**src/rtl/audio_sample_scheduler.sv**
```systemverilog
// Frame-rate sample scheduler between the FIR output and the DAC serializer.
// Buffers FIR samples, selects FIR / test tone / mute, and updates dac_data once per LRCK frame.
module audio_sample_scheduler #(
   parameter int                          SAMPLE_W    = 16,
   parameter int                          FIFO_DEPTH  = 8,
   parameter int                          PRIME_LEVEL = 4,
   parameter int                          TONE_HALF   = 24,
   parameter logic signed [SAMPLE_W-1:0]  TONE_AMP    = 16'sh2000
) (
   input  logic                           clk,
   input  logic                           rst,
   input  logic                           fir_valid,
   input  logic signed [SAMPLE_W-1:0]     fir_sample,
   output logic                           fir_ready,
   input  logic [1:0]                     src_sel,
   input  logic                           AUD_DACLRCK,
   output logic [2*SAMPLE_W-1:0]          dac_data,
   output logic [1:0]                     state_out,
   output logic [$clog2(FIFO_DEPTH):0]    fifo_level,
   output logic [15:0]                    underflow_cnt
);

   localparam int AW  = $clog2(FIFO_DEPTH);
   localparam int LW  = AW + 1;
   localparam int TCW = $clog2(TONE_HALF + 1);

   typedef enum logic [1:0] {
      S_MUTE     = 2'd0,
      S_PRIME    = 2'd1,
      S_RUN_FIR  = 2'd2,
      S_RUN_TONE = 2'd3
   } state_t;

   typedef enum logic [1:0] {
      DS_ZERO = 2'd0,
      DS_FIFO = 2'd1,
      DS_TONE = 2'd2
   } dac_sel_t;

   function automatic logic [15:0] sat_inc16(input logic [15:0] v);
      return (v == 16'hFFFF) ? v : v + 16'd1;
   endfunction

   function automatic logic signed [SAMPLE_W-1:0] tone_sample(input logic ph);
      return ph ? -TONE_AMP : TONE_AMP;
   endfunction

   // LRCK synchronizer (p0, p1) and edge-detect flop (p2)
   logic lrck_p0, lrck_p1, lrck_p2;
   logic frame_tick;

   always_ff @(posedge clk or negedge rst) begin
      if (!rst) begin
         lrck_p0 <= 1'b0;
         lrck_p1 <= 1'b0;
         lrck_p2 <= 1'b0;
      end else begin
         lrck_p0 <= AUD_DACLRCK;
         lrck_p1 <= lrck_p0;
         lrck_p2 <= lrck_p1;
      end
   end

   assign frame_tick = lrck_p2 & ~lrck_p1;

   // Sample FIFO
   logic signed [SAMPLE_W-1:0] mem [FIFO_DEPTH];
   logic [AW-1:0]              wr_ptr, rd_ptr;
   logic [LW-1:0]              level;
   logic                       push, pop, flush;
   logic                       fifo_empty;
   logic signed [SAMPLE_W-1:0] pop_data;

   assign fir_ready  = (level != LW'(FIFO_DEPTH));
   assign push       = fir_valid & fir_ready;
   assign fifo_empty = (level == '0);
   assign pop_data   = mem[rd_ptr];
   assign fifo_level = level;

   always_ff @(posedge clk) begin
      if (push)
         mem[wr_ptr] <= fir_sample;
   end

   // A flush keeps a sample pushed on the same cycle; only older contents are dropped.
   always_ff @(posedge clk or negedge rst) begin
      if (!rst) begin
         wr_ptr <= '0;
         rd_ptr <= '0;
         level  <= '0;
      end else if (flush) begin
         rd_ptr <= wr_ptr;
         wr_ptr <= wr_ptr + AW'(push);
         level  <= LW'(push);
      end else begin
         wr_ptr <= wr_ptr + AW'(push);
         rd_ptr <= rd_ptr + AW'(pop);
         level  <= level + LW'(push) - LW'(pop);
      end
   end

   // Frame FSM: acts only on frame_tick
   state_t   state, state_nx;
   dac_sel_t dac_sel;
   logic     dac_ld, uf_inc, tone_rst, tone_adv;
   logic     src_fir, src_tone;

   assign src_fir  = (src_sel == 2'd0);
   assign src_tone = (src_sel == 2'd1);

   always_ff @(posedge clk or negedge rst) begin
      if (!rst)
         state <= S_MUTE;
      else
         state <= state_nx;
   end

   always_comb begin
      state_nx = state;
      pop      = 1'b0;
      flush    = 1'b0;
      dac_ld   = 1'b0;
      dac_sel  = DS_ZERO;
      uf_inc   = 1'b0;
      tone_rst = 1'b0;
      tone_adv = 1'b0;
      if (frame_tick) begin
         unique case (state)
            S_MUTE: begin
               dac_ld = 1'b1;
               if (src_fir) begin
                  state_nx = S_PRIME;
               end else begin
                  flush = 1'b1;
                  if (src_tone) begin
                     state_nx = S_RUN_TONE;
                     tone_rst = 1'b1;
                  end
               end
            end
            S_PRIME: begin
               dac_ld = 1'b1;
               if (!src_fir) begin
                  state_nx = S_MUTE;
               end else if (level >= LW'(PRIME_LEVEL)) begin
                  state_nx = S_RUN_FIR;
                  pop      = 1'b1;
                  dac_sel  = DS_FIFO;
               end
            end
            S_RUN_FIR: begin
               if (src_fir) begin
                  if (fifo_empty) begin
                     uf_inc   = 1'b1;
                     state_nx = S_PRIME;
                  end else begin
                     pop     = 1'b1;
                     dac_ld  = 1'b1;
                     dac_sel = DS_FIFO;
                  end
               end else if (src_tone) begin
                  flush    = 1'b1;
                  dac_ld   = 1'b1;
                  dac_sel  = DS_TONE;
                  tone_adv = 1'b1;
                  state_nx = S_RUN_TONE;
               end else begin
                  dac_ld   = 1'b1;
                  state_nx = S_MUTE;
               end
            end
            S_RUN_TONE: begin
               dac_ld = 1'b1;
               if (src_tone) begin
                  dac_sel  = DS_TONE;
                  tone_adv = 1'b1;
               end else if (src_fir) begin
                  state_nx = S_PRIME;
               end else begin
                  state_nx = S_MUTE;
               end
            end
         endcase
      end
   end

   assign state_out = (state == S_RUN_TONE) ? 2'd2 : 2'(state);

   // Test-tone generator: phase flips every TONE_HALF emitted frames
   logic [TCW-1:0] tone_cnt;
   logic           tone_phase;

   always_ff @(posedge clk or negedge rst) begin
      if (!rst) begin
         tone_cnt   <= '0;
         tone_phase <= 1'b0;
      end else if (tone_rst) begin
         tone_cnt   <= '0;
         tone_phase <= 1'b0;
      end else if (tone_adv) begin
         if (tone_cnt == TCW'(TONE_HALF - 1)) begin
            tone_cnt   <= '0;
            tone_phase <= ~tone_phase;
         end else begin
            tone_cnt <= tone_cnt + TCW'(1);
         end
      end
   end

   // Output word and underflow counter
   logic signed [SAMPLE_W-1:0] tone_val;
   assign tone_val = tone_sample(tone_phase);

   always_ff @(posedge clk or negedge rst) begin
      if (!rst) begin
         dac_data <= '0;
      end else if (dac_ld) begin
         unique case (dac_sel)
            DS_FIFO: dac_data <= {pop_data, pop_data};
            DS_TONE: dac_data <= {tone_val, tone_val};
            default: dac_data <= '0;
         endcase
      end
   end

   always_ff @(posedge clk or negedge rst) begin
      if (!rst)
         underflow_cnt <= '0;
      else if (uf_inc)
         underflow_cnt <= sat_inc16(underflow_cnt);
   end

endmodule

```
**config.mk**
```make
export PLATFORM = ihp-sg13g2
export DESIGN_NAME = audio_sample_scheduler
export DESIGN_NICKNAME = d
export VERILOG_FILES = /design/src/rtl/audio_sample_scheduler.sv
export SDC_FILE = /design/constraint.sdc
export NUM_CORES = 1
export LEC_CHECK = 0
export ABC_AREA = 1
export BUFFER_PORTS_ARGS = -buffer_cell sg13g2_buf_4
export CORE_MARGIN = 18
export CORE_UTILIZATION = 30
export DETAILED_ROUTE_END_ITERATION = 8
export GPL_TIMING_DRIVEN = 0
export SETUP_SLACK_MARGIN = 0.5
export SLEW_MARGIN = 20
export SYNTH_ARGS = -nofsm -noshare
export SYNTH_HDL_FRONTEND = slang
export SYNTH_SLANG_ARGS = --single-unit
```
**constraint.sdc**
```tcl
create_clock -name clk -period 2.7 [get_ports clk]
set_input_delay 0.27 -clock clk [delete_from_list [all_inputs] [get_ports clk]]
set_output_delay 0.27 -clock clk [all_outputs]
set_load 0.05 [all_outputs]
```
**ihp-sg13g2_excerpts/config.mk**
```make
# Excerpt of ihp-sg13g2/config.mk
# A value set with ?= is a default, which the design's own settings replace.
export DONT_USE_CELLS += \
sg13g2_lgcp_1 \
sg13g2_sighold \
sg13g2_slgcp_1 \
sg13g2_dfrbp_2
export IO_PLACER_V ?= Metal2
export IO_PLACER_H ?= Metal3
export CORE_MARGIN ?= 17.5
export PLACE_DENSITY ?= 0.65
export MIN_ROUTING_LAYER    ?= Metal2
export MAX_ROUTING_LAYER    ?= Metal5
```
**ihp-sg13g2_excerpts/tech.lef**
```lef
# Excerpt of ihp-sg13g2/lef/sg13g2_tech.lef
LAYER Metal1
  TYPE ROUTING ;
  DIRECTION HORIZONTAL ;
  PITCH 0.42 ;
  WIDTH 0.16 ;
END Metal1
LAYER Metal2
  TYPE ROUTING ;
  DIRECTION VERTICAL ;
  PITCH 0.48 ;
  WIDTH 0.20 ;
END Metal2
LAYER Metal3
  TYPE ROUTING ;
  DIRECTION HORIZONTAL ;
  PITCH 0.42 ;
  WIDTH 0.20 ;
END Metal3
LAYER Metal4
  TYPE ROUTING ;
  DIRECTION VERTICAL ;
  PITCH 0.48 ;
  WIDTH 0.20 ;
END Metal4
LAYER Metal5
  TYPE ROUTING ;
  DIRECTION HORIZONTAL ;
  PITCH 0.42 ;
  WIDTH 0.20 ;
END Metal5
# Excerpt of ihp-sg13g2/lef/sg13g2_stdcell.lef
SITE CoreSite
  CLASS CORE ;
  SIZE 0.48 BY 3.78 ;
END CoreSite
```
**ihp-sg13g2_excerpts/setRC.tcl**
```tcl
# Excerpt of ihp-sg13g2/setRC.tcl
# Resistance in kohm and capacitance in pF, per um of wire. Final timing uses extracted values instead.
set_layer_rc -layer Metal2 -resistance 2.53519E-03 -capacitance 1.69121E-04
set_layer_rc -layer Metal3 -resistance 1.54329E-03 -capacitance 1.82832E-04
set_layer_rc -layer Metal4 -resistance 6.31424E-04 -capacitance 1.66454E-04
set_layer_rc -layer Metal5 -resistance 6.84051E-04 -capacitance 8.57431E-05
set_wire_rc -signal -resistance 2.07259E-03 -capacitance 1.73072E-04
set_wire_rc -clock -resistance 2.48603E-03 -capacitance 1.44812E-04
```
**ihp-sg13g2_excerpts/cells.lib**
```liberty
/* An excerpt, not the whole library; the values are those that the flow read. Cells: for some kinds
   of gate, the type with the most instances after synthesis of the first run. Some cells of the
   worst setup path after layout of the first run are included. Delay tables are given for some arcs
   of that path. Further tables are examples, with their first few index points only. Everything
   else is left out. */
/* ihp-sg13g2/lib/sg13g2_stdcell_typ_1p20V_25C.lib */
library (sg13g2_stdcell_typ_1p20V_25C) {
  delay_model : table_lookup;
  capacitive_load_unit (1,pf);
  leakage_power_unit : "1pW";
  time_unit : "1ns";
  voltage_unit : "1V";
  input_threshold_pct_fall : 50;
  input_threshold_pct_rise : 50;
  nom_temperature : 25;
  nom_voltage : 1.2;
  output_threshold_pct_fall : 50;
  output_threshold_pct_rise : 50;
  slew_lower_threshold_pct_fall : 20;
  slew_lower_threshold_pct_rise : 20;
  slew_upper_threshold_pct_fall : 80;
  slew_upper_threshold_pct_rise : 80;
  operating_conditions (sg13g2_stdcell_typ_1p20V_25C) {
    process : 1;
    temperature : 25;
    voltage : 1.2;
  }
  power_lut_template (POWER_7x7ds1) {
    variable_1 : input_transition_time;
    variable_2 : total_output_net_capacitance;
  }
  lu_table_template (TIMING_DELAY_7x7ds1) {
    variable_1 : input_net_transition;
    variable_2 : total_output_net_capacitance;
  }
  power_lut_template (passive_POWER_7x1ds1) {
    variable_1 : input_transition_time;
  }
  cell (sg13g2_a21oi_1) {
    area : 9.072;
    cell_leakage_power : 114.477;
    pin (Y) {
      direction : "output";
      function : "!((A1*A2)+B1)";
    }
    pin (A1) {
      direction : "input";
      capacitance : 0.00301392;
    }
    pin (A2) {
      direction : "input";
      capacitance : 0.00304949;
    }
    pin (B1) {
      direction : "input";
      capacitance : 0.00287829;
    }
  }
  cell (sg13g2_dfrbpq_1) {
    area : 48.9888;
    cell_leakage_power : 510.516;
    pin (Q) {
      direction : "output";
      function : "IQ";
      timing () {
        related_pin : "CLK";
        timing_sense : non_unate;
        timing_type : rising_edge;
        cell_rise (TIMING_DELAY_7x7ds1) {
          index_1 ("0.0186, 0.0966, 0.174, 0.3294, 0.6408, 1.263, 2.5074");
          index_2 ("0.001, 0.0234, 0.039, 0.0648, 0.108, 0.18, 0.3");
          values ( \
            "0.156312, 0.221556, 0.264872, 0.336742, 0.456284, 0.655461, 0.98727", \
            "0.193883, 0.259702, 0.303134, 0.374646, 0.494267, 0.693571, 1.02603", \
            "0.219552, 0.28525, 0.328671, 0.400172, 0.519756, 0.718981, 1.05283", \
            "0.258003, 0.323679, 0.367198, 0.438686, 0.558207, 0.75734, 1.0894", \
            "0.313349, 0.378983, 0.422406, 0.494019, 0.613563, 0.812697, 1.14462", \
            "0.389671, 0.455303, 0.498808, 0.570266, 0.689911, 0.889149, 1.22102", \
            "0.492522, 0.55849, 0.601935, 0.673454, 0.793027, 0.992345, 1.32417" \
          );
        }
      }
    }
    pin (CLK) {
      direction : "input";
      capacitance : 0.00276968;
      internal_power () {
        rise_power (passive_POWER_7x1ds1) {
          index_1 ("0.0186, 0.0966");
          values ( \
            "0.0110468, 0.0106605" \
          );
        }
      }
    }
    pin (D) {
      direction : "input";
      capacitance : 0.00141962;
    }
    pin (RESET_B) {
      direction : "input";
      capacitance : 0.00508666;
    }
    ff (IQ,IQN) {
      clear : "RESET_B'";
      clocked_on : "CLK";
      next_state : "D";
    }
  }
  cell (sg13g2_inv_1) {
    area : 5.4432;
    cell_leakage_power : 63.0032;
    pin (Y) {
      direction : "output";
      function : "!(A)";
    }
    pin (A) {
      direction : "input";
      capacitance : 0.00286745;
    }
  }
  cell (sg13g2_nand2_1) {
    area : 7.2576;
    cell_leakage_power : 81.2456;
    pin (Y) {
      direction : "output";
      function : "!(A*B)";
      timing () {
        related_pin : "A";
        timing_sense : negative_unate;
        timing_type : combinational;
        cell_rise (TIMING_DELAY_7x7ds1) {
          index_1 ("0.0186, 0.0966, 0.174, 0.3294, 0.6408, 1.263, 2.5074");
          index_2 ("0.001, 0.0234, 0.039, 0.0648, 0.108, 0.18, 0.3");
          values ( \
            "0.022718, 0.0868603, 0.130096, 0.20142, 0.320847, 0.520133, 0.85146", \
            "0.0437056, 0.129513, 0.174291, 0.246105, 0.365471, 0.565524, 0.89649", \
            "0.0541793, 0.163308, 0.213434, 0.287968, 0.407899, 0.606988, 0.938816", \
            "0.0673349, 0.215685, 0.278617, 0.36541, 0.493274, 0.695091, 1.0268", \
            "0.0822709, 0.29173, 0.37664, 0.49014, 0.644312, 0.865312, 1.20561", \
            "0.0964593, 0.388683, 0.511224, 0.665425, 0.871485, 1.1448, 1.53076", \
            "0.10454, 0.507495, 0.681373, 0.905076, 1.19194, 1.56387, 2.05647" \
          );
        }
      }
    }
    pin (A) {
      direction : "input";
      capacitance : 0.00288593;
    }
    pin (B) {
      direction : "input";
      capacitance : 0.00297812;
    }
  }
  cell (sg13g2_o21ai_1) {
    area : 9.072;
    cell_leakage_power : 126.64;
    pin (Y) {
      direction : "output";
      function : "!((A1+A2)*B1)";
      internal_power () {
        related_pin : "B1";
        rise_power (POWER_7x7ds1) {
          index_1 ("0.0186, 0.0966");
          index_2 ("0.001, 0.0234");
          values ( \
            "0.00172614, 0.00224959", \
            "0.00156982, 0.00200902" \
          );
        }
      }
    }
    pin (A1) {
      direction : "input";
      capacitance : 0.00337155;
    }
    pin (A2) {
      direction : "input";
      capacitance : 0.0033406;
    }
    pin (B1) {
      direction : "input";
      capacitance : 0.00320963;
    }
  }
}
```
Yosys cells after proc, flatten, opt, wreduce, memory -nomap -nowiden --
Memory sizes are Yosys's and may differ from the RTL's. Index checks and enable logic that the tools add are counted.
Storage, ports and cells: register bits 69, RAM bits 128, input port bits 22, output and inout port bits 55, logic and storage cells 98, memories 1
Cells by class: add/subtract/negate cells 6, $lt $le $gt $ge 1, eq/ne operators 13, mux-type cells 52, bitwise gates (word level) 5, reduce and logical (&&, ||, !) cells 9
Memory list:
- mem | words 8, width 16, rd ports 1, clocked after memory_dff 0, write ports 1, RTL line 67 | logic signed [SAMPLE_W-1:0] mem [FIFO_DEPTH];
Operator list (count):
- 32-bit case mux with 2 select lines | 1
- 1-bit two-way mux | 27
- 2-bit two-way mux | 12
- 16-bit by 1-bit adder with 16-bit output (second input constant) | 1
- 16-bit == test (second input constant) | 1
- 16-bit two-way mux | 1
- 5-bit two-way mux | 3
- 3-bit != test (second input constant) | 3
- 1-bit case mux with 2 select lines | 4
- 2-bit case mux with 4 select lines | 1
- 3-bit by 1-bit adder with 3-bit output | 2
- 2-bit by 1-bit == test with 1-bit output (second input constant) | 3
- 2-bit == test (second input constant) | 3
- 2-bit case mux with 3 select lines | 1
- 5-bit by 1-bit adder with 5-bit output (second input constant) | 1
- 5-bit == test (second input constant) | 1
- 5-bit AND reduction | 1
- 4-bit by 1-bit adder with 4-bit output | 1
- 4-bit by 3-bit >= comparator with 1-bit output (second input constant) | 1
- 2-bit zero test | 2
- 4-bit zero test | 1
- 4-bit two-way mux | 1
- 4-bit != test (second input constant) | 1
- 2-bit AND reduction | 2
- 7 further kinds | 11

Longest topological paths before layout --
Gate-level depths: netlist of the first run.
depth in word-level cells 7, depth in mapped cells 14, mapped depth without buffers 14

Least setup slack after synthesis of the first run --
No wires, ideal clock.
path type register to register, start point register level[1], in the netlist fifo_level[1], end point register level[3], in the netlist fifo_level[3], setup time 0.121 ns, data arrival time 1.718 ns, data required time 2.579 ns, path slack 0.861 ns, stages on the path, launching flop included 10, path buffers 0, period minus slack after synthesis 1.839 ns, cell sequence dfrbpq_1 -> inv_1 -> nand4_1 -> nand2_1 -> nand2_1 -> a21oi_1 -> nand3_1 -> nand3_1 -> nand2_1 -> nor2_1
On the way: elaborated cells on any way between the ends 13, classes of those cells add/sub (2); order compare (1); eq/ne (1); mux (7); bitwise (1); reduce/logical (1)
RTL lines:
- from (decl) | RTL line 69 | logic [LW-1:0] level;
- from (signal assigned) | RTL line 94 | level <= LW'(push);
- from (signal assigned) | RTL line 98 | level <= level + LW'(push) - LW'(pop);
- 4-bit != test | RTL line 74 | assign fir_ready = (level != LW'(FIFO_DEPTH));
- named net fir_ready | RTL line 14 | output logic fir_ready,
- 1-bit AND | RTL line 75 | assign push = fir_valid & fir_ready;
- 4-bit by 1-bit adder with 4-bit output | RTL line 98
- 4-bit by 1-bit subtractor with 4-bit output | RTL line 98
- 4-bit two-way mux | RTL line 91 | end else if (flush) begin
The timed path passes the listed nets, and every way through them passes these cells. A chain may end at the register's enable or synchronous reset.

Worst setup path in the final report of the first run --
start point register underflow_cnt[1], end point register underflow_cnt[3]
On the way: longest elaborated chain between the ends 3, elaborated cells on any way between the ends 4, classes of those cells add/sub (1); eq/ne (1); bitwise (1); reduce/logical (1)
RTL lines:
- from (decl) | RTL line 20 | output logic [15:0] underflow_cnt
- from (signal assigned) | RTL line 230 | underflow_cnt <= sat_inc16(underflow_cnt);
- parallel branches: the longest is 3 deep, another holds 16-bit by 1-bit adder with 16-bit output
Parallel ways; which one is timed is not known.

Use of the excerpt's cells after synthesis of the first run --
Cells by type:
- o21ai_1 | count 198, total area 1796.3 sq um
- nand2_1 | count 194, total area 1408.0 sq um
- dfrbpq_1 | count 181, total area 8867.0 sq um
- inv_1 | count 100, total area 544.3 sq um
- a21oi_1 | count 77, total area 698.5 sq um
- other types (19) | count 278, total area 2491.1 sq um
- total | count 1028, total area 15805.2 sq um

Worst setup path after layout of the first run, arc by arc --
With extracted wires. A load is pins plus wire; the timer also models wire resistance, so a delay can differ from the table's value at that load.
Start of the path: path type register to register, launch clock arrival 0.3674 ns
Arcs:
- dfrbpq_1 | pins CLK to Q, edge in and out rise to rise, input wire delay 0.0000 ns, input transition 0.0273 ns, load 0.0213 pF, cell delay 0.2194 ns, arrival at the output 0.5868 ns
- nand3_1 | pins B to Y, edge in and out rise to fall, input wire delay 0.0004 ns, input transition 0.0937 ns, load 0.0137 pF, cell delay 0.1595 ns, arrival at the output 0.7468 ns
- nor3_2 | pins C to Y, edge in and out fall to rise, input wire delay 0.0001 ns, input transition 0.1372 ns, load 0.0142 pF, cell delay 0.1410 ns, arrival at the output 0.8879 ns
- nand4_1 | pins A to Y, edge in and out rise to fall, input wire delay 0.0001 ns, input transition 0.1337 ns, load 0.0181 pF, cell delay 0.2393 ns, arrival at the output 1.1273 ns
- nor2b_1 | pins A to Y, edge in and out fall to rise, input wire delay 0.0002 ns, input transition 0.2330 ns, load 0.0034 pF, cell delay 0.0968 ns, arrival at the output 1.2243 ns
- nand3_1 | pins A to Y, edge in and out rise to fall, input wire delay 0.0000 ns, input transition 0.0827 ns, load 0.0170 pF, cell delay 0.1687 ns, arrival at the output 1.3930 ns
- nor3_2 | pins C to Y, edge in and out fall to rise, input wire delay 0.0002 ns, input transition 0.1632 ns, load 0.0132 pF, cell delay 0.1424 ns, arrival at the output 1.5355 ns
- nand3_1 | pins A to Y, edge in and out rise to fall, input wire delay 0.0001 ns, input transition 0.1315 ns, load 0.0073 pF, cell delay 0.1209 ns, arrival at the output 1.6565 ns
- buf_4 | pins A to X, edge in and out fall to fall, input wire delay 0.0001 ns, input transition 0.0973 ns, load 0.0322 pF, cell delay 0.1219 ns, arrival at the output 1.7785 ns
- buf_8 | pins A to X, edge in and out fall to fall, input wire delay 0.0004 ns, input transition 0.0400 ns, load 0.0180 pF, cell delay 0.0792 ns, arrival at the output 1.8580 ns
- buf_1 | pins A to X, edge in and out fall to fall, input wire delay 0.0002 ns, input transition 0.0228 ns, load 0.0462 pF, cell delay 0.1602 ns, arrival at the output 2.0184 ns
- nand2_1 | pins A to Y, edge in and out fall to rise, input wire delay 0.0006 ns, input transition 0.1472 ns, load 0.0040 pF, cell delay 0.0640 ns, arrival at the output 2.0830 ns
- nand2_1 | pins A to Y, edge in and out rise to fall, input wire delay 0.0000 ns, input transition 0.0498 ns, load 0.0050 pF, cell delay 0.0573 ns, arrival at the output 2.1404 ns
- nand2_1 | pins A to Y, edge in and out fall to rise, input wire delay 0.0000 ns, input transition 0.0444 ns, load 0.0026 pF, cell delay 0.0348 ns, arrival at the output 2.1752 ns
End of the path: data arrival time 2.1753 ns, data required time 2.9506 ns, path slack 0.7754 ns

==> impl_metrics.env, run 1 <==
export IMPL_insertion_delay_ps=380
export IMPL_post_cts_setup_buffers=0
export IMPL_final_min_clock_period_ps=1920
export IMPL_maxCapViolCount=0
export IMPL_routed_wl_mm=34.5
export IMPL_p_leak_uw=2.10
export IMPL_fin_crit_sh=0.713
export IMPL_chipWidth_um=266
export IMPL_num_rows=60
export IMPL_top_layer_used="Metal5"
export IMPL_yosysUniqueCellTypes=24
export IMPL_synthCells=1028
export IMPL_cts_resized=0
export IMPL_post_drt_wl_per_cell_um=25.5
export IMPL_metal4_length_mm=1.46
export IMPL_grt_usage=0.0649
export IMPL_start_kind="register"
export IMPL_area_delta_synth_final_pct=25.7
export IMPL_grt_pass1_vias=7715
export IMPL_cts_tree="done"
export IMPL_hpwlAfterDp_mm=26.7
export IMPL_violations="fanout limit"
export IMPL_critPathSlowestCell="nand4_1"
export IMPL_synth_area_per_cell_um2=15.4
export IMPL_synth_warning_count=1
export IMPL_worstPathRequired_ps=2950
export IMPL_drive_above_1_share=0.0982
export IMPL_htreeDepth=5
export IMPL_cts_sinks=181
export IMPL_core_area_mm2=0.0519
export IMPL_drv_slew=0
export IMPL_setup_viol=0
export IMPL_rsz0062_at_grt="no"
export IMPL_fin_skew_ps=9.69
export IMPL_nWellTaps=0
export IMPL_fin_util=0.383
export IMPL_fill_cells=3328
export IMPL_clock_path_buffers=3
export IMPL_fmax_mhz=520
export IMPL_layout_nets=1368
export IMPL_via_count=7744
export IMPL_port_buffers=76
export IMPL_worst_hold_slack_ps=172
export IMPL_crit_start="underflow_cnt[1]"
export IMPL_drtIter0Drc=421
export IMPL_ctsHoldBuffers=1
export IMPL_remaining_drc_errors=0
export IMPL_cp_top_family="simple AND/OR/NAND/NOR gates"
export IMPL_critPathMaxFanout=8
export IMPL_instances_no_fill=1355
export IMPL_final_antenna_net_count=0
export IMPL_cts_root_buffer_cell="buf_8"
export IMPL_cts_clk_slew_worst_paths_ps=30
export IMPL_ys_seq_elements=181
export IMPL_cts_made_buffers=49
export IMPL_grt_pass1_wl_mm=52.9
export IMPL_crit_buf_inv=3
export IMPL_crit_chain="nand3_1, nor3_2, nand4_1, nor2b_1, nand3_1, nor3_2, nand3_1, buf_4, buf_8, buf_1, nand2_1, nand2_1, nand2_1"
export IMPL_r2r_start="underflow_cnt[1]"
export IMPL_ir_drop_mv=6.58
export IMPL_die_h_um=266
export IMPL_slew_headroom=0.880
export IMPL_wl_metal2_mm=17.3
export IMPL_antenna_found_initial=0
export IMPL_grt_max_degree=17
export IMPL_tightest_slew_ps=302
export IMPL_place_congestion=0.465
export IMPL_n_antenna_cell=0
export IMPL_wl_metal3_mm=15.8
export IMPL_seq_area_frac_synth=0.561
export IMPL_placed_cells=1294
export IMPL_arrival_ps=2180
export IMPL_endpoint_kind="register"
export IMPL_initial_core_util=0.304
export IMPL_preCtsSetupSlack_ps=777
export IMPL_worst_hold_path_type="primary input to register"
export IMPL_path_class="register to register"
export IMPL_critPathMaxStageDelay_ps=240
export IMPL_pin_count=77
export IMPL_status="complete, but fails checks"
export IMPL_syn_area_mm2=0.0158
export IMPL_die_area_mm2=0.0705
export IMPL_drv_fanout=1
export IMPL_fin_tns_setup_ps=0
export IMPL_viasPerCell=5.72
export IMPL_setup_slack_ps=775
export IMPL_hold_viol_final=0
export IMPL_worstHoldStart="src_sel[0]"
export IMPL_grt_overflow=0
export IMPL_dr_pass1_iters=4
export IMPL_p_per_area_mw_per_mm2=544
[cell usage in the layout, fill, tap and decap left out, types with 2 or more instances in the layout]
cell type | synthesis | routed
nand3_1 | 61 | 61
nor3_2 | 2 | 2
a21oi_1 | 77 | 77
xor2_1 | 4 | 4
tiehi | 1 | 128
buf_16 | 0 | 16
buf_8 | 3 | 36
dfrbpq_1 | 181 | 181
a21o_1 | 2 | 2
nor2b_1 | 8 | 8
buf_4 | 1 | 77
o21ai_1 | 198 | 198
nand2_1 | 194 | 194
buf_1 | 70 | 133
inv_1 | 100 | 111
nand4_1 | 3 | 3
nor3_1 | 16 | 16
nand2b_1 | 66 | 66
xnor2_1 | 7 | 7
nor2_1 | 29 | 29
[tightest hold or removal path, cell delays in order]
cell and delay (ps):
buf_4 70, nand2_1 70, nand3_1 50, o21ai_1 50
[where the power goes]
part | internal, µW | switching [µW]
clock | 1770 | 871
sequential | 5030 | 353
combinational | 1020 | 1750
total | 7830 | 2970
[sequential cells by signal (all words and copies together) (netlist names)]
name	flops
tone_phase	1
state	2
lrck_p1	1
mem	128
dac_data	16
wr_ptr	3
fifo_level	4
underflow_cnt	16
tone_cnt	5
lrck_p2	1
rd_ptr	3
lrck_p0	1
[cells in the mapped netlist]
| cell type | n | area [µm²] |
|---|---|---|
| nor3_2 | 2 | 32.7 |
| a21oi_1 | 77 | 699 |
| o21ai_1 | 198 | 1800 |
| xnor2_1 | 7 | 102 |
| inv_1 | 100 | 544 |
| buf_1 | 70 | 508 |
| a21o_1 | 2 | 25.4 |
| tiehi | 1 | 7.26 |
| nand2_1 | 194 | 1410 |
| nand4_1 | 3 | 32.7 |
| nor2_1 | 29 | 210 |
| dfrbpq_1 | 181 | 8870 |
| nand2b_1 | 66 | 599 |
| inv_4 | 1 | 10.9 |
| and3_1 | 1 | 12.7 |
| nand3_1 | 61 | 553 |
| buf_4 | 1 | 14.5 |
| a22oi_1 | 1 | 10.8 |
| xor2_1 | 4 | 58.1 |
| nand2_2 | 1 | 10.9 |
| buf_8 | 3 | 70.8 |
| nor2b_1 | 8 | 72.6 |
| a221oi_1 | 1 | 14.5 |
| nor3_1 | 16 | 145 |
[path summary, 6_finish.rpt]
kind	end	slack [ps]	depth (start not counted)
worst max-delay path	underflow_cnt[3]	780	13
worst max register to register	underflow_cnt[3]	780	13
worst min-delay path	state[0]	170	4
max in group asynchronous	underflow_cnt[13]	1870	4
min in group asynchronous	rd_ptr[2]	270	2
worst min register to register	lrck_p1	200	0
[final cells by class]
class,count,area (µm²),area share
clock inverter,11,59.9,0.00301
sequential,181,8870,0.446
timing repair buffer,140,1580,0.0794
clock buffer,49,1500,0.0757
tie,128,929,0.0468
multi-input combinational,671,5780,0.291
buffer,74,593,0.0299
inverter,101,555,0.0279
[logic make-up (layout without fill, tap and decap cells)]
family                    Yosys count  in the layout  synth area share
AOI/OAI and AO/OA                 279            279             0.161
xor gates and xnor gates           11             11            0.0101
buffers and inverters             175            375            0.0727
DFF                               181            181             0.561
other                               1            128          0.000459
and+or+nand+nor                   381            381             0.195
[per-layer routing]
layer   vias to the layer above  global-route usage
Metal3                      214               0.105
Metal1                     4010                   -
Metal5                        -                   0
Metal4                        4            0.000736
Metal2                     3516               0.159
[through the flow]
| step | cell area (µm²) | total power, µW |
|---|---|---|
| floorplan | 16700 | 7160 |
| global placement | 17800 | 7950 |
| detailed placement | 18300 | 8150 |
| CTS | 19900 | 10800 |
| global route | 19900 | 11300 |
| finish | 19900 | 10800 |
(Power assumes the default switching activity.)
==> run 2, diff against run 1 <==
- ABC_AREA: 1 -> 0
- clock period: 2.7 -> 1.95 ns (I/O delays scaled with it)
==> run 2 against run 1 <==
Effect of this change: the flow still finishes with violations (fanout limit); first-iteration DRC count fell by 39%; worst setup slack got worse by 240 ps; critical path depth rose by 1; routed wire length fell by 13%; via count fell by 26%; critical path type unchanged; largest cell class unchanged; largest power group unchanged.
==> impl_metrics.env, run 2 <==
export IMPL_fin_util=0.385
export IMPL_wl_metal3_mm=13.7
export IMPL_largest_reg_flops=128
export IMPL_critPathMaxFanout=8
export IMPL_path_class="register to register"
export IMPL_drv_fanout=1
export IMPL_ir_drop_mv=9.81
export IMPL_regMostFlops="mem"
export IMPL_grt_usage=0.0571
export IMPL_cts_made_buffers=49
export IMPL_synth_area_per_cell_um2=23.5
export IMPL_die_h_um=265
export IMPL_chipWidth_um=265
export IMPL_final_antenna_net_count=0
export IMPL_cts_sinks=181
export IMPL_htreeDepth=5
export IMPL_fin_skew_ps=4.47
export IMPL_p_leak_uw=2.14
export IMPL_synth_common_cells="181 x dfrbpq_1, 132 x mux2_1, 49 x buf_1, 32 x mux4_1"
export IMPL_drtIter0Drc=256
export IMPL_initial_core_util=0.303
export IMPL_tightest_slew_ps=301
export IMPL_reg_largest_list="mem x128, dac_data x16, underflow_cnt x16"
export IMPL_die_area_mm2=0.0700
export IMPL_core_area_mm2=0.0517
export IMPL_num_rows=60
export IMPL_grt_overflow=0
export IMPL_cpMostUsedCell="buf_1"
export IMPL_seq_area_frac_synth=0.566
export IMPL_placed_cells=888
export IMPL_endpoint_kind="register"
export IMPL_ys_seq_elements=181
export IMPL_via_count=5721
export IMPL_setup_viol=0
export IMPL_insertion_delay_ps=370
export IMPL_grt_pass1_wl_mm=45.0
export IMPL_cts_root_buffer_cell="buf_8"
export IMPL_clock_path_buffers=3
export IMPL_fmax_mhz=709
export IMPL_dr_pass1_iters=4
export IMPL_synth_most_common_cell="dfrbpq_1"
export IMPL_fill_cells=3084
export IMPL_layout_nets=998
export IMPL_final_min_clock_period_ps=1410
export IMPL_slew_headroom=0.880
export IMPL_instances_no_fill=985
export IMPL_routed_wl_mm=30.1
export IMPL_critPathSlowestCell="dfrbpq_2"
export IMPL_wl_metal2_mm=15.7
export IMPL_drv_slew=0
export IMPL_final_cell_mix="178 x dfrbpq_1, 132 x mux2_1, 128 x tiehi"
export IMPL_port_buffers=58
export IMPL_grt_pass1_vias=6091
export IMPL_nWellTaps=0
export IMPL_start_kind="register"
export IMPL_viasPerCell=5.81
export IMPL_synthFlopType="dfrbpq_1"
export IMPL_yosys_area_top_type="dfrbpq_1"
export IMPL_hpwlAfterDp_mm=22.1
export IMPL_synthCells=666
export IMPL_p_per_area_mw_per_mm2=790
export IMPL_synth_top_area_frac=0.566
export IMPL_maxCapViolCount=0
export IMPL_cts_clk_slew_worst_paths_ps=30
export IMPL_arrival_ps=1660
export IMPL_area_delta_synth_final_pct=27.1
export IMPL_crit_chain="buf_8, buf_16, nor3_2, a21oi_2, buf_8, nand3_1, buf_1, buf_1, buf_1, buf_1, buf_1, buf_1, buf_2, xnor2_1"
export IMPL_drive_above_1_share=0.196
export IMPL_synth_warning_count=1
export IMPL_yosysUniqueCellTypes=37
export IMPL_synth_area_leaders="dfrbpq_1 57%, mux2_1 15%, mux4_1 7.8%"
export IMPL_rsz0062_at_grt="yes"
export IMPL_place_congestion=0.487
export IMPL_hold_viol_final=0
export IMPL_status="complete, but fails checks"
export IMPL_grt_max_degree=17
export IMPL_worst_hold_path_type="primary input to register"
export IMPL_worstPathRequired_ps=2200
export IMPL_critPathMaxStageDelay_ps=190
export IMPL_metal4_length_um=644
export IMPL_pin_count=77
export IMPL_fin_crit_sh=0.723
export IMPL_post_drt_wl_per_cell_um=30.5
export IMPL_n_antenna_cell=0
export IMPL_worst_hold_slack_ps=111
export IMPL_antenna_found_initial=0
export IMPL_cts_tree="done"
export IMPL_layout_commonest_cell="dfrbpq_1"
export IMPL_violations="fanout limit"
export IMPL_remaining_drc_errors=0
export IMPL_syn_area_mm2=0.0157
## run 2: repair_timing
action,in CTS,in global routing
resized for setup,52,22
setup buffers,16,20
hold endpoints to repair,1,0
hold buffers,1,0
setup endpoints to repair,118,109
pin swaps,2,4
## run 2: worst max-delay path: cells and delay by family (launching register included)
| kind | cells | cell delay [ps] |
|---|---|---|
| and+or+nand+nor | 2 | 190 |
| buffers and inverters | 10 | 740 |
| DFF | 1 | 190 |
| AOI/OAI and AO/OA | 1 | 100 |
| xor gates and xnor gates | 1 | 80 |
## run 2: worst paths after layout
check / startpoint / end / slack (ps) / cells past startpoint
hold / removal: fir_sample[11] / mem[5][11] / 110 / 2
min in group asynchronous: rst / dac_data[19] / 180 / 2
setup reg to reg: fifo_level[0] / wr_ptr[2] / 540 / 14
hold reg to reg: lrck_p0 / lrck_p1 / 190 / 0
setup / recovery: fifo_level[0] / wr_ptr[2] / 540 / 14
max in group asynchronous: rst / underflow_cnt[1] / 1040 / 5
## run 2: stage by stage
stage	total power, µW	TNS [ps]	cell area [µm²]	setup WS (ps)
global placement	11700	0	17400	508
CTS	15700	0	19700	499
floorplan	10800	0	16600	540
finish	15700	0	19900	540
detailed placement	11900	-501	17700	-67.8
global route	16400	0	19900	437
## run 2: final cells by class
| cell class | instances | area (µm²) | share of cell area |
|---|---|---|---|
| Sequential cell | 181 | 8870 | 0.445 |
| Inverter | 8 | 43.5 | 0.00219 |
| Tie cell | 128 | 929 | 0.0466 |
| Buffer | 86 | 907 | 0.0455 |
| Clock inverter | 11 | 59.9 | 0.00301 |
| Multi-Input combinational cell | 390 | 5950 | 0.299 |
| Clock buffer | 49 | 1500 | 0.0755 |
| Timing Repair Buffer | 132 | 1660 | 0.0831 |
## run 2: metal layers
| metal | global-route usage | up-vias | share of wire |
|---|---|---|---|
| Metal1 | - | 3051 | - |
| Metal2 | 0.137 | 2604 | 0.52 |
| Metal3 | 0.0957 | 66 | 0.46 |
| Metal4 | 0 | 0 | 0.021 |
| Metal5 | 0 | - | 0 |
## run 2: cell families after synthesis
group,synth area share
AO/OA/AOI/OAI,0.0488
buffers and inverters,0.0569
flip-flops,0.566
other,0.000463
XOR/XNOR,0.0167
AND/OR/NAND/NOR,0.0809
multiplexers,0.231
## run 2: where the power goes
| part | total [µW] | switching (µW) | internal, µW |
|---|---|---|---|
| Clock | 3660 | 1210 | 2450 |
| Combinational | 4370 | 1840 | 2530 |
| Sequential | 7710 | 533 | 7170 |
| Total | 15700 | 3590 | 12200 |
==> run 3, diff against run 2 <==
- clock period: 1.95 -> 1.3 ns (I/O delays scaled with it)
==> run 3 against run 2 <==
Effect of this change: the run ends with fanout limit, setup timing unresolved; routed wire length grew 15%; clock power grew 50%; clock skew grew 8.6 ps; sequential power up 52%; worst hold slack worse by 63 ps; critical path depth shrank 4; critical endpoint is now fifo_level[0]; highest routed layer is now Metal5; combinational power rose by 100%.
==> impl_metrics.env, run 3 (synthesis results as in run 2) <==
export IMPL_grt_usage=0.0633
export IMPL_clkPwrFrac=0.212
export IMPL_drtIter0Drc=307
export IMPL_via_count=6259
export IMPL_fmax_mhz=713
export IMPL_antenna_found_initial=0
export IMPL_hpwlAfterDp_mm=22.0
export IMPL_die_area_mm2=0.0700
export IMPL_htreeDepth=5
export IMPL_critPathMaxFanout=4
export IMPL_port_buffers=58
export IMPL_post_drt_wl_per_cell_um=32.3
export IMPL_cts_sinks=181
export IMPL_remaining_drc_errors=0
export IMPL_pwr_share_comb=0.338
export IMPL_p_leak_uw=2.04
export IMPL_final_cell_mix="143 x dfrbpq_1, 132 x mux2_1, 130 x buf_8"
export IMPL_rsz0062_at_grt="yes"
export IMPL_reg_largest_list="mem x128, dac_data x16, underflow_cnt x16"
export IMPL_grt_pass1_wl_mm=49.8
export IMPL_start_kind="register"
export IMPL_worst_hold_slack_ps=48.0
export IMPL_p_switching_uw=5970
export IMPL_p_int_uw=19900
export IMPL_fin_crit_sh=1.08
export IMPL_insertion_delay_ps=380
export IMPL_cts_root_buffer_cell="buf_8"
export IMPL_worstPathRequired_ps=1550
export IMPL_place_congestion=0.483
export IMPL_cts_clk_slew_worst_paths_ps=30
export IMPL_setup_viol=80
export IMPL_slew_headroom=0.891
export IMPL_grt_max_degree=17
export IMPL_clock_path_buffers=3
export IMPL_ir_drop_mv=10.9
export IMPL_worst_hold_path_type="primary input to register"
export IMPL_maxCapViolCount=0
export IMPL_preCtsSetupSlack_ps=-640
export IMPL_tightest_slew_ps=273
export IMPL_regMostFlops="mem"
export IMPL_fin_tns_setup_ps=-2790
export IMPL_seq_power_share=0.450
export IMPL_p_sw_frac=0.230
export IMPL_cts_made_buffers=49
export IMPL_nWellTaps=0
export IMPL_path_class="register to register"
export IMPL_die_h_um=265
export IMPL_arrival_ps=1650
export IMPL_layout_nets=1079
export IMPL_drv_fanout=1
export IMPL_violations="fanout limit, setup timing"
export IMPL_drv_slew=0
export IMPL_endpoint_kind="register"
export IMPL_initial_core_util=0.303
export IMPL_num_rows=60
export IMPL_p_per_area_mw_per_mm2=1110
export IMPL_final_antenna_net_count=0
export IMPL_core_area_mm2=0.0517
export IMPL_placed_cells=887
export IMPL_grt_overflow=0
export IMPL_routed_wl_mm=34.5
export IMPL_setup_slack_ps=-103
export IMPL_fin_skew_ps=13.0
export IMPL_instances_no_fill=1066
export IMPL_hold_viol_final=0
export IMPL_status="complete, but fails checks"
export IMPL_dr_pass1_iters=4
export IMPL_drive_above_1_share=0.304
export IMPL_final_min_clock_period_ps=1400
export IMPL_area_delta_synth_final_pct=48.6
export IMPL_largest_reg_flops=128
export IMPL_cts_tree="done"
export IMPL_chipWidth_um=265
export IMPL_grt_pass1_vias=6559
export IMPL_viasPerCell=5.87
export IMPL_pin_count=77
export IMPL_layout_commonest_cell="dfrbpq_1"
export IMPL_n_antenna_cell=0
## run 3: cell count changes in the layout (fill, tap and decap cells not counted), moves of 6 or more
cell      delta
nand2_2      +6
dfrbpq_2    +35
buf_2       +20
dfrbpq_1    -35
buf_16      +47
nand2_1      -6
buf_4       -71
buf_8       +80
## run 3: path summary, 6_finish.rpt
check                              start  slack [ps]                 to  cells past startpoint
max                        fifo_level[2]        -100      fifo_level[0]                     10
min                        fir_sample[6]          50          mem[3][6]                      2
max reg2reg                fifo_level[2]        -100      fifo_level[0]                     10
min reg2reg                      lrck_p0         210            lrck_p1                      0
max in group asynchronous            rst         580            lrck_p2                      4
min in group asynchronous            rst         420  underflow_cnt[13]                      3
## run 3: critical path: stages, from the launching register on
cell      delay, ps
dfrbpq_2        190
buf_8            80
buf_8            60
buf_1            70
nor2_1           70
or4_1           200
buf_8            90
buf_1            80
and2_1          110
a221oi_1        150
and4_1          190
## run 3: layer usage
metal,vias to the layer above,wire length [µm],global-route usage
Metal1,3215,-,-
Metal2,2915,19200,0.158
Metal3,124,14600,0.100
Metal4,5,606,0.000617
Metal5,-,21,0
## run 3: repair_timing
item | in CTS | in global routing
hold endpoints to repair | 1 | 0
pin swaps | 24 | 7
endpoints found under the setup margin | 233 | 233
setup buffers | 84 | 34
resized for setup | 257 | 50
hold buffers | 1 | 0
## run 3: layout make-up
| class | instances | area (µm²) |
|---|---|---|
| Buffer | 86 | 1420 |
| Clock buffer | 49 | 1500 |
| Clock inverter | 11 | 59.9 |
| Fill cell | 2822 | 28400 |
| Inverter | 8 | 49.0 |
| Multi-Input combinational cell | 390 | 6050 |
| Sequential cell | 181 | 8940 |
| Tie cell | 128 | 929 |
| Timing Repair Buffer | 213 | 4350 |
## run 3: through the flow
| stage | cell area [µm²] | util | power [µW] |
|---|---|---|---|
| final | 23300 | 0.451 | 25900 |
| after global routing | 23300 | 0.451 | 26800 |
| after CTS | 22300 | 0.431 | 25200 |
| after detailed placement | 18000 | 0.348 | 18100 |
| after global placement | 17700 | 0.343 | 17800 |
| after floorplan | 16900 | - | 16300 |
## run 3: power groups by stage
stage	clock, µW	combinational [µW]	sequential, µW
after floorplan	0	4650	11600
after global placement	0	6150	11600
after detailed placement	0	6390	11700
after CTS	5530	8050	11600
after global routing	5790	9200	11800
final	5500	8760	11700
